### config.mk
export PLATFORM = ihp-sg13g2
export DESIGN_NAME = train_segment_tracker
export DESIGN_NICKNAME = d
export VERILOG_FILES = /design/src/rtl/train_pkg.sv /design/src/rtl/segment_history.sv /design/src/rtl/train_segment_tracker.sv
export SDC_FILE = /design/constraint.sdc
export NUM_CORES = 1
export LEC_CHECK = 0
export BUFFER_PORTS_ARGS = -buffer_cell sg13g2_buf_2
export CORE_MARGIN = 20
export CORE_UTILIZATION = 30
export DETAILED_ROUTE_END_ITERATION = 7
export PLACE_DENSITY = 0.5
export SYNTH_ARGS = -nofsm -noshare
export SYNTH_HDL_FRONTEND = slang
export SYNTH_HIERARCHICAL = 1
export SYNTH_SLANG_ARGS = --single-unit
### constraint.sdc
create_clock -name clk -period 3.2 [get_ports clk]
set_input_delay 0.48 -clock clk [delete_from_list [all_inputs] [get_ports clk]]
set_output_delay 0.48 -clock clk [all_outputs]
set_load 0.01 [all_outputs]
### src/rtl/train_pkg.sv
// Shared state and light encodings for the train segment tracker
// and the output/display modules that consume its status.
package train_pkg;

    typedef enum logic [1:0] {
        ST_IDLE  = 2'd0,
        ST_RUN   = 2'd1,
        ST_ALARM = 2'd2
    } state_t;

    typedef struct packed {
        logic red;
        logic yellow;
        logic green;
    } lights_t;

    localparam lights_t LT_OFF    = 3'b000;
    localparam lights_t LT_GREEN  = 3'b001;
    localparam lights_t LT_YELLOW = 3'b010;
    localparam lights_t LT_RED    = 3'b100;

endpackage

### src/rtl/segment_history.sv
// Per-segment transit history with running-average update;
// the read port falls back to the default when a segment has no history.
module segment_history
    import train_pkg::*;
#(
    parameter int N_SEG     = 5,
    parameter int TW        = 19,
    parameter int SW        = 3,
    parameter int T_DEFAULT = 5000
) (
    input  logic          clk,
    input  logic          rst_n,
    input  logic [SW-1:0] rd_idx,
    output logic [TW-1:0] rd_data,
    input  logic          wr_en,
    input  logic [SW-1:0] wr_idx,
    input  logic [TW-1:0] wr_data
);

    localparam logic [TW-1:0] T_DEF = TW'(T_DEFAULT);

    logic [TW-1:0]    hist [N_SEG];
    logic [N_SEG-1:0] valid;
    logic [TW:0]      sum;
    logic [TW-1:0]    avg;

    // Average is formed one bit wider so the carry is not lost.
    assign sum = {1'b0, hist[wr_idx]} + {1'b0, wr_data};
    assign avg = TW'(sum >> 1);

    always_comb begin
        rd_data = T_DEF;
        if (int'(rd_idx) < N_SEG) begin
            if (valid[rd_idx]) begin
                rd_data = hist[rd_idx];
            end
        end
    end

    always_ff @(posedge clk or negedge rst_n) begin
        if (!rst_n) begin
            valid <= '0;
            for (int i = 0; i < N_SEG; i++) begin
                hist[i] <= '0;
            end
        end else if (wr_en) begin
            hist[wr_idx]  <= valid[wr_idx] ? avg : wr_data;
            valid[wr_idx] <= 1'b1;
        end
    end

endmodule

### src/rtl/train_segment_tracker.sv
// Follows a train across the sensor chain, times each segment and
// drives lights/alarm against the per-segment predicted transit time.
module train_segment_tracker
    import train_pkg::*;
#(
    parameter int N_SENSORS    = 6,
    parameter int TW           = 19,
    parameter int T_DEFAULT    = 5000,
    parameter int MARGIN_SHIFT = 2
) (
    input  logic                         clk,
    input  logic                         rst_n,
    input  logic                         tick,
    input  logic [N_SENSORS-1:0]         sensor,
    input  logic                         clear,
    output logic [$clog2(N_SENSORS)-1:0] seg_idx,
    output logic [1:0]                   state,
    output logic [TW-1:0]                measured_t,
    output logic [TW-1:0]                predicted_t,
    output logic                         light_green,
    output logic                         light_yellow,
    output logic                         light_red,
    output logic                         alarm,
    output logic                         done
);

    localparam int SW   = $clog2(N_SENSORS);
    localparam int NSEG = N_SENSORS - 1;

    localparam logic [TW-1:0] CNT_MAX = '1;
    localparam logic [N_SENSORS-1:0] ONE =
        {{(N_SENSORS-1){1'b0}}, 1'b1};

    function automatic logic [TW-1:0] tmo_of(
        input logic [TW-1:0] p
    );
        logic [TW:0] s;
        s = {1'b0, p} + ({1'b0, p} >> MARGIN_SHIFT);
        return s[TW] ? CNT_MAX : s[TW-1:0];
    endfunction

    function automatic lights_t run_lights(
        input logic [TW-1:0] c,
        input logic [TW-1:0] p
    );
        lights_t l;
        l = LT_OFF;
        if (c < p) begin
            l = LT_GREEN;
        end else if (c < tmo_of(p)) begin
            l = LT_YELLOW;
        end
        return l;
    endfunction

    logic [N_SENSORS-1:0] sensor_q;
    logic [N_SENSORS-1:0] rise_q;

    state_t        st_q, st_n;
    logic [SW-1:0] seg_q, seg_n;
    logic [TW-1:0] cnt_q, cnt_n;
    logic [TW-1:0] meas_q, meas_n;
    logic [TW-1:0] pred_q, pred_n;
    lights_t       lt_q, lt_n;
    logic          done_q, done_n;

    logic [SW-1:0] e;
    logic [SW-1:0] rd_idx;
    logic [TW-1:0] rd_pred;
    logic [TW-1:0] tmo_q;
    logic [TW-1:0] cnt_inc;
    logic          wr_en;
    logic          wrong;
    logic          hit;
    logic          last;

    // Rise is registered so the FSM sees a clean one-cycle strobe.
    always_ff @(posedge clk or negedge rst_n) begin
        if (!rst_n) begin
            sensor_q <= '0;
            rise_q   <= '0;
        end else begin
            sensor_q <= sensor;
            rise_q   <= sensor & ~sensor_q;
        end
    end

    assign e       = seg_q + SW'(1);
    assign last    = (e == SW'(NSEG));
    assign wrong   = |(rise_q & ~((ONE << seg_q) | (ONE << e)));
    assign hit     = |(rise_q & (ONE << e));
    assign tmo_q   = tmo_of(pred_q);
    assign cnt_inc = (tick && cnt_q != CNT_MAX) ? cnt_q + TW'(1) : cnt_q;
    assign rd_idx  = (st_q == ST_RUN) ? e : '0;

    segment_history #(
        .N_SEG     (NSEG),
        .TW        (TW),
        .SW        (SW),
        .T_DEFAULT (T_DEFAULT)
    ) u_hist (
        .clk     (clk),
        .rst_n   (rst_n),
        .rd_idx  (rd_idx),
        .rd_data (rd_pred),
        .wr_en   (wr_en),
        .wr_idx  (seg_q),
        .wr_data (cnt_q)
    );

    always_comb begin
        st_n   = st_q;
        seg_n  = seg_q;
        cnt_n  = cnt_q;
        meas_n = meas_q;
        pred_n = pred_q;
        lt_n   = lt_q;
        done_n = 1'b0;
        wr_en  = 1'b0;
        if (clear) begin
            st_n = ST_IDLE;
            lt_n = LT_OFF;
        end else begin
            unique case (st_q)
                ST_IDLE: begin
                    if (rise_q[0]) begin
                        st_n   = ST_RUN;
                        seg_n  = '0;
                        cnt_n  = '0;
                        pred_n = rd_pred;
                        lt_n   = run_lights('0, rd_pred);
                    end
                end
                ST_RUN: begin
                    if (wrong) begin
                        st_n = ST_ALARM;
                        lt_n = LT_RED;
                    end else if (hit) begin
                        meas_n = cnt_q;
                        wr_en  = 1'b1;
                        if (last) begin
                            st_n   = ST_IDLE;
                            lt_n   = LT_OFF;
                            done_n = 1'b1;
                        end else begin
                            seg_n  = e;
                            cnt_n  = '0;
                            pred_n = rd_pred;
                            lt_n   = run_lights('0, rd_pred);
                        end
                    end else begin
                        cnt_n = cnt_inc;
                        // Alarm lands on the same edge the count reaches tmo.
                        if (cnt_inc >= tmo_q) begin
                            st_n = ST_ALARM;
                            lt_n = LT_RED;
                        end else begin
                            lt_n = run_lights(cnt_inc, pred_q);
                        end
                    end
                end
                ST_ALARM: begin
                    lt_n = LT_RED;
                end
                default: begin
                    st_n = ST_IDLE;
                    lt_n = LT_OFF;
                end
            endcase
        end
    end

    always_ff @(posedge clk or negedge rst_n) begin
        if (!rst_n) begin
            st_q   <= ST_IDLE;
            seg_q  <= '0;
            cnt_q  <= '0;
            meas_q <= '0;
            pred_q <= '0;
            lt_q   <= LT_OFF;
            done_q <= 1'b0;
        end else begin
            st_q   <= st_n;
            seg_q  <= seg_n;
            cnt_q  <= cnt_n;
            meas_q <= meas_n;
            pred_q <= pred_n;
            lt_q   <= lt_n;
            done_q <= done_n;
        end
    end

    assign state        = st_q;
    assign seg_idx      = seg_q;
    assign measured_t   = meas_q;
    assign predicted_t  = pred_q;
    assign light_green  = lt_q.green;
    assign light_yellow = lt_q.yellow;
    assign light_red    = lt_q.red;
    assign alarm        = (st_q == ST_ALARM);
    assign done         = done_q;

endmodule
# Word level (Yosys, flattened, before mapping)
# Cells that the tools add are included.
[totals]
n_memories = 0
elab_cells = 135
inputBits = 10
latch_bits = 0
output_inout_bits = 48
mem_bits_ro = 0
register_bits = 178
ramBits = 0
[classes]
n_addsub = 5
div_mod_pow = 0
n_eq_ne = 13
n_mux = 64
bitwise_logic = 11
n_lt_le_gt_ge = 12
reduce_logical = 11
shifts = 2
mul = 0
[op_table]
columns = ["cell", "n"]
rows = [
  ["$mux 19", 19],
  ["$bmux 19 s3", 2],
  ["$bwmux 95", 1],
  ["$pmux 19 s2", 2],
  ["$demux 19 s3", 1],
  ["$add 19x17->20", 2],
  ["$lt 1x19->1 const A", 2],
  ["$lt 19x19->1", 2],
  ["$mux 3", 10],
  ["$mux 2", 11],
  ["$add 19x19->20", 1],
  ["$add 19x1->19 const B", 1],
  ["$ge 19x19->1", 1],
  ["$ne 19x19->1 const B", 1],
  ["$and 6x6->6", 3],
  ["$mux 1", 12],
  ["$not 6->6", 2],
  ["$reduce_or 6->1", 2],
  ["$shl 1x3->6 const A", 2],
  ["$ne 2x2->1 const B", 5],
  ["$pmux 3 s3", 1],
  ["$ge 4x4->1 const B", 2],
  ["$lt 3x4->1 const B", 2],
  ["$not 3->4", 2],
  ["other kinds (23)", 29],
]

# Depth between registers and ports, before layout
# Gate-level depths: netlist of run 1.
[logic_depth]
ltp_word = 18
mapped_depth = 25
depth_no_buf = 19

# Modules after synthesis
# Netlist of run 1, hierarchy kept.
[by_module_without_submodules]
columns = ["module", "instances", "area_each_um2", "cells_per_inst", "seq_area_each_um2"]
rows = [
  ["train_segment_tracker", 1, 14259.8, 1143, 3821.1],
  ["segment_history", 1, 12425.2, 710, 4898.9],
]

# Worst setup path after synthesis of run 1
# No wires, ideal clock.
[synth_timing]
kind = "reg2reg"
start = "reg st_q[0] (netlist: state[0])"
end = "reg lt_q (netlist bit light_green)"
arrival_time_ps = 3498
setup_time_ps = 132
path_buffers = 8
path_stages_with_launch = 26
required_ps = 3068
period_less_slack_ps = 3630
path_slack_ps = -430
path_cell_list = "dfrbpq_1 -> buf_1 -> nand2b_1 -> buf_1 -> nor2_1 -> buf_1 -> buf_1 -> buf_1 -> mux4_1 -> a22oi_1 -> nor2_1 -> buf_1 -> a21o_1 -> a221oi_1 -> buf_1 -> a221oi_1 -> o21ai_1 -> buf_1 -> nand2_1 -> xnor2_1 -> mux2_1 -> nand4_1 -> or4_1 -> or2_1 -> a21oi_1 -> a221oi_1"
[synth_via]
elab_chain_len = 15
word_cells_on_any_way = 22
classes_between = "order compare: 2; eq/ne: 3; mux: 15; bitwise: 1; reduce/logical: 1"
[synth_lines]
columns = ["item", "line_no", "text"]
rows = [
  ["start: declaration", "train_segment_tracker.sv:59", "state_t st_q, st_n;"],
  ["start signal: assignment", "train_segment_tracker.sv:183", "st_q <= st_n;"],
  ["$eq 2x1->1 (*)", "train_segment_tracker.sv:94", "assign rd_idx = (st_q == ST_RUN) ? e : '0;"],
  ["$mux 3 (*)", "train_segment_tracker.sv:94", ""],
  ["net rd_idx[0]", "train_segment_tracker.sv:68", "logic [SW-1:0] rd_idx;"],
  ["$not 3->4 (not written as such)", "segment_history.sv:35", "rd_data = hist[rd_idx];"],
  ["$bmux 19 s3", "segment_history.sv:35", ""],
  ["$mux 19 (not written as such) (2 in a row)", "segment_history.sv:35", ""],
  ["$mux 19", "segment_history.sv:34", "if (valid[rd_idx]) begin"],
  ["$mux 19 (*)", "segment_history.sv:33", "if (int'(rd_idx) < N_SEG) begin"],
  ["net rd_pred[5]", "train_segment_tracker.sv:69", "logic [TW-1:0] rd_pred;"],
  ["$lt 1x19->1 (*)", "train_segment_tracker.sv:48", "if (c < p) begin"],
  ["$mux 2 (*)", "train_segment_tracker.sv:48", ""],
  ["$mux 2", "train_segment_tracker.sv:141", "if (last) begin"],
  ["$mux 3", "train_segment_tracker.sv:138", "end else if (hit) begin"],
  ["$mux 3", "train_segment_tracker.sv:135", "if (wrong) begin"],
  ["$pmux 3 s3 (*)", "train_segment_tracker.sv:124", "unique case (st_q)"],
  ["$mux 3 (*)", "train_segment_tracker.sv:120", "if (clear) begin"],
  ["end signal: assignment", "train_segment_tracker.sv:188", "lt_q <= lt_n;"],
  ["end: declaration", "train_segment_tracker.sv:64", "lights_t lt_q, lt_n;"],
]
# Mark *: on every way through the listed nets, which the timed path passes. The rest lies on a longest branch. The select of a mux whose other input is x is not followed.
# A chain may end at the register's enable or synchronous reset.

# Worst setup path after layout of run 1
[layout_timing]
start = "reg st_q[1] (netlist: state[1])"
end = "reg lt_q (netlist bit light_green)"
# Same word-level chain as after synthesis.

==> results of run 1 <==
==> worst reg2reg max path, stage delays in order, from the launching register on <==
cell      delay [ns]
dfrbpq_1        0.17
nand2b_2        0.15
nor2_2          0.10
buf_8           0.10
buf_1           0.11
buf_2           0.24
mux4_1          0.29
a22oi_1         0.10
nor2_1          0.06
buf_4           0.10
nor2_1          0.07
a22oi_1         0.10
nor4_1          0.22
o21ai_1         0.15
buf_1           0.10
buf_1           0.10
a21oi_2         0.10
and3_1          0.13
a21o_1          0.07
a21oi_1         0.06
or4_1           0.22
or2_1           0.14
a21oi_2         0.07
a221oi_1        0.07
==> flip-flops by register name, summed over array words and instances (netlist names) <==
register,flops
u_hist/hist,95
cnt_q,19
measured_t,19
predicted_t,19
rise_q,6
sensor_q,6
u_hist/valid,5
seg_idx,3
state,2
done,1
light_green,1
light_red,1
light_yellow,1
==> metrics by stage <==
stage	setup WS, ns	cells	util (%)	TNS (ns)	total power, mW
6_report	0.0595	2146	35.1	0	9.55
4_1_cts	0.00231	2117	34.7	0	9.49
3_3_place_gp	-0.0907	2043	31.9	-0.0907	6.28
2_1_floorplan	0.0435	1853	-	0	5.44
5_1_grt	-0.172	2146	35.1	-0.172	9.97
3_5_place_dp	-0.153	2043	31.9	-0.161	6.30
==> power by group <==
group          internal, mW  total (mW)  switching (mW)
sequential             3.21        3.31           0.104
clock                  2.23        3.13           0.893
combinational          1.43        3.11            1.68
==> cell families after synthesis <==
kind of cell / count (synthesis)
simple gates: 671
compound gates: 490
buf+inv: 270
flops: 178
mux: 177
xor+xnor: 67
==> synthesized netlist by cell type (43+ instances only) <==
cell type | n | share of area, %
o21ai_1 | 193 | 6.6
dfrbpq_1 | 178 | 33
mux2_1 | 148 | 10
buf_1 | 143 | 3.9
nand2_1 | 137 | 3.7
nor2_1 | 135 | 3.7
a21oi_1 | 125 | 4.2
a22oi_1 | 79 | 3.2
inv_1 | 72 | 1.5
and2_1 | 57 | 1.9
nand3_1 | 55 | 1.9
nor3_1 | 54 | 1.8
xnor2_1 | 54 | 2.9
a221oi_1 | 51 | 2.8
nand2b_1 | 48 | 1.6
nor2b_1 | 43 | 1.5
==> layer usage <==
| layer | vias to the layer above | GRT usage (%) | routed length [µm] |
|---|---|---|---|
| Metal5 | - | 0 | 17 |
| Metal4 | 4 | 0.0334 | 2910 |
| Metal3 | 461 | 13.3 | 32100 |
| Metal2 | 6967 | 19.2 | 35300 |
| Metal1 | 7317 | - | - |
==> area by class of cell <==
type,count,share of cell area (%)
clock buffers,49,7.21
clock inverters,14,0.247
inverters,73,1.30
multi-input cells,1405,51.5
flip-flops and latches,178,28.3
repair buffers,427,11.4
==> worst max path at each step <==
stage,to,slack (ns),cells past startpoint
6_report,light_green$_DFFE_PN0P_,0.06,23
5_1_grt,light_green$_DFFE_PN0P_,-0.17,23
4_1_cts,u_hist/hist[36]$_DFFE_PN0P_,0.002,19
3_5_place_dp,light_green$_DFFE_PN0P_,-0.15,21
3_3_place_gp,light_green$_DFFE_PN0P_,-0.09,21
2_1_floorplan,light_green$_DFFE_PN0P_,0.04,25
==> what timing repair did <==
action / CTS / global route
pin swaps: 10 / 31
setup buffers: 11 / 30
gates resized for setup: 15 / 32
setup endpoints to repair: 10 / 50
==> impl_metrics.toml, run 1 <==
[run_status]
outcome = "finished with violations"
violations = "max-fanout violations"

[floorplanning]
taps = 0
start_util_pct = 30.4
die_h_um = 338
fp.dieW_um = 338
fp-row-count = 78
coreArea_um2 = 87900
die_area_um2 = 114000
ioPinCount = 58

[yosys]
synth.area.mux_share_pct = 14.2
netlist_instances = 1853
ys_seq_elements = 178
synthXorXnorAreaFrac_pct = 3.64
netlist_area_um2 = 26700
syn_avg_cell_area_um2 = 14.4
synth_ff_type = "dfrbpq_1"
synth_comb_area_leader = "simple AND/OR/NAND/NOR gates"
syn_nets = 1863
synth-simple-area-share_pct = 22.5
synth.distinct_cells = 37
yosys_warnings = 4
yosysSeqAreaShare_pct = 32.7
synth_compound_gate_area_share_pct = 18.8

[critical_path]
arrival_ns = 3.30
crit_fanout = 8
critPathKind = "reg -> reg"
worstReg2RegEnd = "light_green$_DFFE_PN0P_"
cpLargestDelayFamily = "simple AND/OR/NAND/NOR gates"
critPathMostFrequentCell = "buf_1"
crit_start = "state[1]$_DFFE_PN0P_"
required_ns = 3.36
end_kind = "register"
critPathLaunchType = "register"
crit-reg2reg-launch = "state[1]$_DFFE_PN0P_"
slowest_delay_ns = 0.28
cp_slowest_cell = "mux4_1"
r2r_setup_slack_ns = 0.06
r2r_cells = 23
path_buf_inv = 6
crit_chain = "nand2b_2 > nor2_2 > buf_8 > buf_1 > buf_2 > mux4_1 > a22oi_1 > nor2_1 > buf_4 > nor2_1 > a22oi_1 > nor4_1 > o21ai_1 > buf_1 > buf_1 > a21oi_2 > and3_1 > a21o_1 > a21oi_1 > or4_1 > or2_1 > a21oi_2 > a221oi_1"

[final_layout]
fin_area_um2 = 30800
drive_above_1_share_pct = 10.1
final_nets = 2144
syn2layout_area_growth_pct = 15.4
final_cell_mix = "buf_1, o21ai_1, dfrbpq_1"
multi_input_area_um2 = 15900
fillers = 5781
antenna_cells = 0
final_common_cell = "buf_1"
seq_area_um2 = 8720

[routing]
final_antenna_net_count = 0
drtPass1Iterations = 5
drt_iter0_drc = 885
routedWlPerCell_um = 32.8
wirelength_um = 70400
vias_per_cell = 6.87
num_vias = 14700
drc_errors = 0

[placed_design]
placed_cell_area_um2 = 28000
port-buffer-count = 57
dp_hpwl_um = 56600
gp_congestion = 0.485

[timing]
hold_violations = 0
fin_crit_sh_pct = 98.1
tightest_slew_ns = 0.464
hold_ws_ns = 0.222
fin_skew_ns = 0.0186
min_period_ns = 3.14
slew_violations = 0
drv_fanout = 1
fmax_mhz = 318
rsz0062_at_grt = "yes"
max_slew_margin_pct = 81.5
setup_viol = 0

[clock_tree]
clockBufferDepth = 3
ctsHoldBuffers = 0
cts_tree = "built"
cts_root_buf = "buf_16"
clkLatencyLatePin_ns = 0.31
path_clk_slew_ns = 0.02
cts-buffers-inserted = 49
htree_levels = 5
clock-sinks = 178

[grt]
grt_pass1_vias = 14700
grtUsageTotal_pct = 7.98
overflow = 0
antenna_found_initial = 0
grt_pass1_wl_um = 105000
grt_max_degree = 17

[min_path]
hp-class = "reg -> reg"
min_to = "rise_q[2]$_DFF_PN0_"
worstHoldPathCells = 1
hp-start = "sensor_q[2]$_DFF_PN0_"

[pwr]
p_per_area_nw_per_um2 = 310
ir_drop_uv = 12700
p_leak_nw = 3710

[flow_run]
drv_cap = 0
No activity file was read; power rests on OpenSTA's default activity.
==> inputs of run 2 (changes only) <==
==> constraint.sdc (replaced) <==
create_clock -name clk -period 3.2 [get_ports clk]
set_input_delay 0 -clock clk [delete_from_list [all_inputs] [get_ports clk]]
set_output_delay 0 -clock clk [all_outputs]
set_load 0.01 [all_outputs]
==> impl_metrics.toml, run 2 (synthesis results as in run 1) <==
[routing]
wirelength_um = 70800
final_antenna_net_count = 0
routedWlPerCell_um = 33.3
drc_errors = 0
drt_iter0_drc = 841
num_vias = 14700
drtPass1Iterations = 5
vias_per_cell = 6.90

[run_status]
violations = "max-fanout violations"
outcome = "finished with violations"

[final_layout]
stdcell_count = 2127
largest_register_ffs = 95
largest_register = "u_hist/hist"
drive_above_1_share_pct = 9.69
final_common_cell = "buf_1"
final_cell_mix = "buf_1, o21ai_1, dfrbpq_1"
final_nets = 2125
syn2layout_area_growth_pct = 15.1
antenna_cells = 0

[clock_tree]
cts_root_buf = "buf_16"
clock-sinks = 178
cts_tree = "built"
clockBufferDepth = 3
clkLatencyLatePin_ns = 0.30
cts-buffers-inserted = 49
path_clk_slew_ns = 0.02
htree_levels = 5

[grt]
antenna_found_initial = 0
grt_max_degree = 17
overflow = 0
grt_pass1_wl_um = 105000
grt_pass1_vias = 14600
grtUsageTotal_pct = 7.96

[floorplanning]
die_area_um2 = 114000
die_h_um = 338
ioPinCount = 58
coreArea_um2 = 87900
taps = 0
start_util_pct = 30.4
fp-row-count = 78
fp.dieW_um = 338

[pwr]
p_sw_share_pct = 28.0
p_seq_share_pct = 35.0
p_per_area_nw_per_um2 = 309
intPower_mw = 6.83
ir_drop_uv = 6910
total_power_mw = 9.49
pwr-share-clk_pct = 32.9
combPwrFrac_pct = 32.2
p_leak_nw = 3720
power_switching_mw = 2.65

[timing]
fin_skew_ns = 0.00988
min_period_ns = 3.06
hold_violations = 0
tightest_slew_ns = 0.518
max_slew_margin_pct = 79.3
drv_fanout = 1
slew_violations = 0
hold_ws_ns = 0.157
fmax_mhz = 327
setup-tns-final_ns = 0
fin_crit_sh_pct = 95.7
setup_viol = 0

[placed_design]
dp_hpwl_um = 57500
dp_cells = 2030
port-buffer-count = 57
gp_congestion = 0.498

[min_path]
hp-class = "in -> reg"

[critical_path]
arrival_ns = 3.23
critPathKind = "reg -> reg"
end_kind = "register"
crit_fanout = 8
required_ns = 3.37
r2r_setup_slack_ns = 0.14
critPathLaunchType = "register"

[flow_run]
drv_cap = 0
## run 2: metal layers
layer   GRT usage [%]  routed length [µm]  vias up
Metal5              0                  53        -
Metal2           19.2               35700     6929
Metal4          0.175                3130        7
Metal3           13.1               31900      463
Metal1              -                   -     7278
## run 2: layout make-up
type | count | area, µm²
clock inverter | 14 | 76.2
clock buffer | 49 | 2220
sequential | 178 | 8720
fill | 5778 | 57200
multi-input combinational | 1405 | 15900
timing repair buffer | 408 | 3400
inverter | 73 | 399
## run 2: per-stage QoR
stage          setup slack [ns]  util (%)  instance area (µm²)
3_3_place_gp             0.0180      31.7                27900
4_1_cts                  0.0431      34.5                30400
6_report                  0.139      34.9                30700
3_5_place_dp            -0.0526      31.7                27900
5_1_grt                 -0.0202      34.9                30700
2_1_floorplan            0.0435         -                26700
## run 2: final timing paths
kind                                        from                          end  cells past startpoint
max                         state[1]$_DFFE_PN0P_      light_green$_DFFE_PN0P_                     23
min                                         tick         cnt_q[8]$_DFFE_PN0P_                      5
max reg2reg                 state[1]$_DFFE_PN0P_      light_green$_DFFE_PN0P_                     23
min reg2reg                sensor_q[1]$_DFF_PN0_          rise_q[1]$_DFF_PN0_                      1
max in group asynchronous                  rst_n        sensor_q[1]$_DFF_PN0_                      6
min in group asynchronous                  rst_n  u_hist/valid[0]$_DFFE_PN0P_                      2
## run 2: critical path, stage by stage (launching register included)
cell and delay [ns]:
dfrbpq_1 0.17, nand2b_2 0.15, nor2_2 0.12, buf_8 0.11, mux4_1 0.26, a22oi_1 0.13
buf_8 0.12, buf_8 0.07, nor2_1 0.04, buf_1 0.08, a21o_1 0.11, a221oi_1 0.10
buf_2 0.14, a221oi_1 0.06, o21ai_1 0.20, buf_1 0.11, nand3_1 0.08, and3_1 0.11
nor4_2 0.14, nand4_1 0.11, or4_1 0.24, or2_1 0.13, a21oi_1 0.08, a221oi_1 0.08
## run 2: power by group through the flow
stage	combinational (mW)	sequential [mW]	clock [mW]
4_1_cts	2.97	3.32	3.15
6_report	3.05	3.32	3.12
3_5_place_dp	2.95	3.34	0
3_3_place_gp	2.93	3.34	0
5_1_grt	3.31	3.34	3.25
2_1_floorplan	2.14	3.30	0
## run 2: timing repair
action / CTS / global route
gates resized for setup: 3 / 35
endpoints found under the hold margin: 16 / 0
cloned: 0 / 0
pin swaps: 1 / 22
setup endpoints to repair: 1 / 36
setup buffers: 2 / 24
hold buffers: 8 / 0
==> inputs of run 3 (changes only) <==
--- a/config.mk
+++ b/config.mk
@@ -6,11 +6,9 @@
 export NUM_CORES = 1
 export LEC_CHECK = 0
 export BUFFER_PORTS_ARGS = -buffer_cell sg13g2_buf_2
-export CORE_MARGIN = 20
 export CORE_UTILIZATION = 30
 export DETAILED_ROUTE_END_ITERATION = 7
 export PLACE_DENSITY = 0.5
 export SYNTH_ARGS = -nofsm -noshare
 export SYNTH_HDL_FRONTEND = slang
-export SYNTH_HIERARCHICAL = 1
 export SYNTH_SLANG_ARGS = --single-unit
==> impl_metrics.toml, run 3 <==
[yosys]
netlist_area_um2 = 27900
yosys-top-cells-area = "dfrbpq_1, o21ai_1, nand2_1"
yosysSeqAreaShare_pct = 31.3
syn_nets = 2069
synth_top_cells_by_count = "o21ai_1, nand2_1, dfrbpq_1"
yosys.area.top_type_share_pct = 31.3
yosys_warnings = 1
yosysMostFrequentCell = "o21ai_1"
synth.distinct_cells = 40
syn_avg_cell_area_um2 = 13.5
netlist_instances = 2059
ys_seq_elements = 178
synth_ff_type = "dfrbpq_1"
synth_top_area_cell = "dfrbpq_1"

[floorplanning]
start_util_pct = 30.3
die_area_um2 = 115000
fp-row-count = 80
die_h_um = 340
coreArea_um2 = 92000
taps = 0
ioPinCount = 58
fp.dieW_um = 340

[final_layout]
final_cell_mix = "o21ai_1, buf_1, nand2_1"
final_nets = 2216
fin_area_um2 = 30300
drive_above_1_share_pct = 7.89
antenna_cells = 0
largest_register = "u_hist.hist"
largest_register_ffs = 95
stdcell_count = 2218
fin_util_pct = 32.9
syn2layout_area_growth_pct = 8.77
final_common_cell = "o21ai_1"

[clock_tree]
clockBufferDepth = 3
cts-buffers-inserted = 49
path_clk_slew_ns = 0.02
cts_root_buf = "buf_16"
clock-sinks = 178
cts_tree = "built"
htree_levels = 5
clkLatencyLatePin_ns = 0.30

[routing]
drc_errors = 0
drtPass1Iterations = 5
routedWlPerCell_um = 33.2
num_vias = 15700
drt_iter0_drc = 1124
final_antenna_net_count = 0
route.metal4.wl_um = 3150
metal2_length_um = 36500
routed-wl-metal3_um = 33900
vias_per_cell = 7.10
wirelength_um = 73700

[timing]
fin_crit_sh_pct = 93.6
fmax_mhz = 334
max_slew_margin_pct = 80.0
slew_violations = 0
rsz0062_at_grt = "yes"
fin_skew_ns = 0.0121
setup_viol = 0
timing.final.ws_setup_ns = 0.204
min_period_ns = 3.00
drv_fanout = 1
hold_violations = 0
tightest_slew_ns = 0.500

[critical_path]
critPathLaunchType = "register"
critPathMostFrequentCell = "o21ai_1"
r2r_cells = 15
arrival_ns = 3.15
slowest_delay_ns = 0.43
cpLargestDelayFamily = "compound AO/OA/AOI/OAI gates"
critPathKind = "reg -> reg"
cp_slowest_cell = "a221oi_1"
path_buf_inv = 2
required_ns = 3.36
crit_fanout = 7
end_kind = "register"
crit_chain = "buf_1 > buf_1 > mux2_1 > a22oi_1 > o21ai_1 > xnor2_1 > nor4_2 > nor2b_1 > a221oi_1 > nand2_2 > nor2_1 > or3_1 > o21ai_1 > a221oi_1 > o21ai_1"
r2r_setup_slack_ns = 0.20
worstReg2RegEnd = "u_hist.hist[71]$_DFFE_PN0P_"
crit-reg2reg-launch = "seg_idx[0]$_DFFE_PN0P_"

[grt]
grt_max_degree = 17
overflow = 0
grt_pass1_wl_um = 110000
antenna_found_initial = 0
grtUsageTotal_pct = 8.17
grt_pass1_vias = 15100

[placed_design]
dp_cells = 2130
gp_congestion = 0.484
port-buffer-count = 57
placed_cell_area_um2 = 27600
dp_slack_ns = 0.0473
dp_hpwl_um = 59900

[pwr]
ir_drop_uv = 9860
total_power_mw = 7.98
p_leak_nw = 3990
p_per_area_nw_per_um2 = 263

[flow_run]
drv_cap = 0

[run_status]
violations = "max-fanout violations"
outcome = "finished with violations"

[min_path]
hp-class = "in -> async"
[run 3: final cells by class]
class / instances / area, µm²
repair buffers: 358 / 2940
clock inverters: 14 / 76.2
clock buffers: 49 / 2220
inverters: 81 / 441
flip-flops and latches: 178 / 8720
fillers: 6171 / 61700
multi-input cells: 1538 / 15900
[run 3: cell families after synthesis]
family                    share of synthesized area [%]
and+or+nand+nor                                    24.2
AOI/OAI and AO/OA                                  22.3
buffers and inverters                              11.8
DFF                                                31.3
muxes                                              6.33
xor gates and xnor gates                           4.01
[run 3: what timing repair did]
action                                  4_1_cts  5_1_grt
endpoints found under the setup margin        0       21
gates resized for setup                       0       10
setup buffers                                 0       17
hold endpoints to repair                     15        0
hold buffers                                  8        0
[run 3: worst max-delay path by stage]
stage                                   to  cells past startpoint              startpoint
2_1_floorplan  u_hist.hist[36]$_DFFE_PN0P_                     18  seg_idx[0]$_DFFE_PN0P_
3_3_place_gp       light_green$_DFFE_PN0P_                     16    state[1]$_DFFE_PN0P_
3_5_place_dp       light_green$_DFFE_PN0P_                     16    state[1]$_DFFE_PN0P_
4_1_cts            light_green$_DFFE_PN0P_                     16    state[1]$_DFFE_PN0P_
5_1_grt            light_green$_DFFE_PN0P_                     19    state[1]$_DFFE_PN0P_
6_report       u_hist.hist[71]$_DFFE_PN0P_                     15  seg_idx[0]$_DFFE_PN0P_
[run 3: power breakdown]
group	internal [mW]	switching, mW
clock	2.23	0.898
combinational	0.610	0.982
sequential	3.15	0.101
[run 3: worst register-to-register path, stage delays in order, from the launching register on]
cell,delay (ns)
dfrbpq_1,0.24
buf_1,0.18
buf_1,0.22
mux2_1,0.22
a22oi_1,0.16
o21ai_1,0.18
xnor2_1,0.17
nor4_2,0.17
nor2b_1,0.06
a221oi_1,0.26
nand2_2,0.15
nor2_1,0.12
or3_1,0.12
o21ai_1,0.05
a221oi_1,0.43
o21ai_1,0.14
[run 3: per-stage QoR]
stage / hold slack (ns) / TNS, ns
4_1_cts: 0.0794 / 0
3_5_place_dp: 0.0993 / 0
6_report: 0.0848 / 0
2_1_floorplan: 0.0322 / 0
3_3_place_gp: 0.0990 / -0.00525
5_1_grt: 0.0899 / -0.0217
[run 3: routing by layer]
metal   track usage [%]  vias up  part of all wire [%]
Metal3             13.5      542                    46
Metal2             19.2     7570                    50
Metal5                0        -                  0.13
Metal4            0.487       13                   4.3
Metal1                -     7617                     -
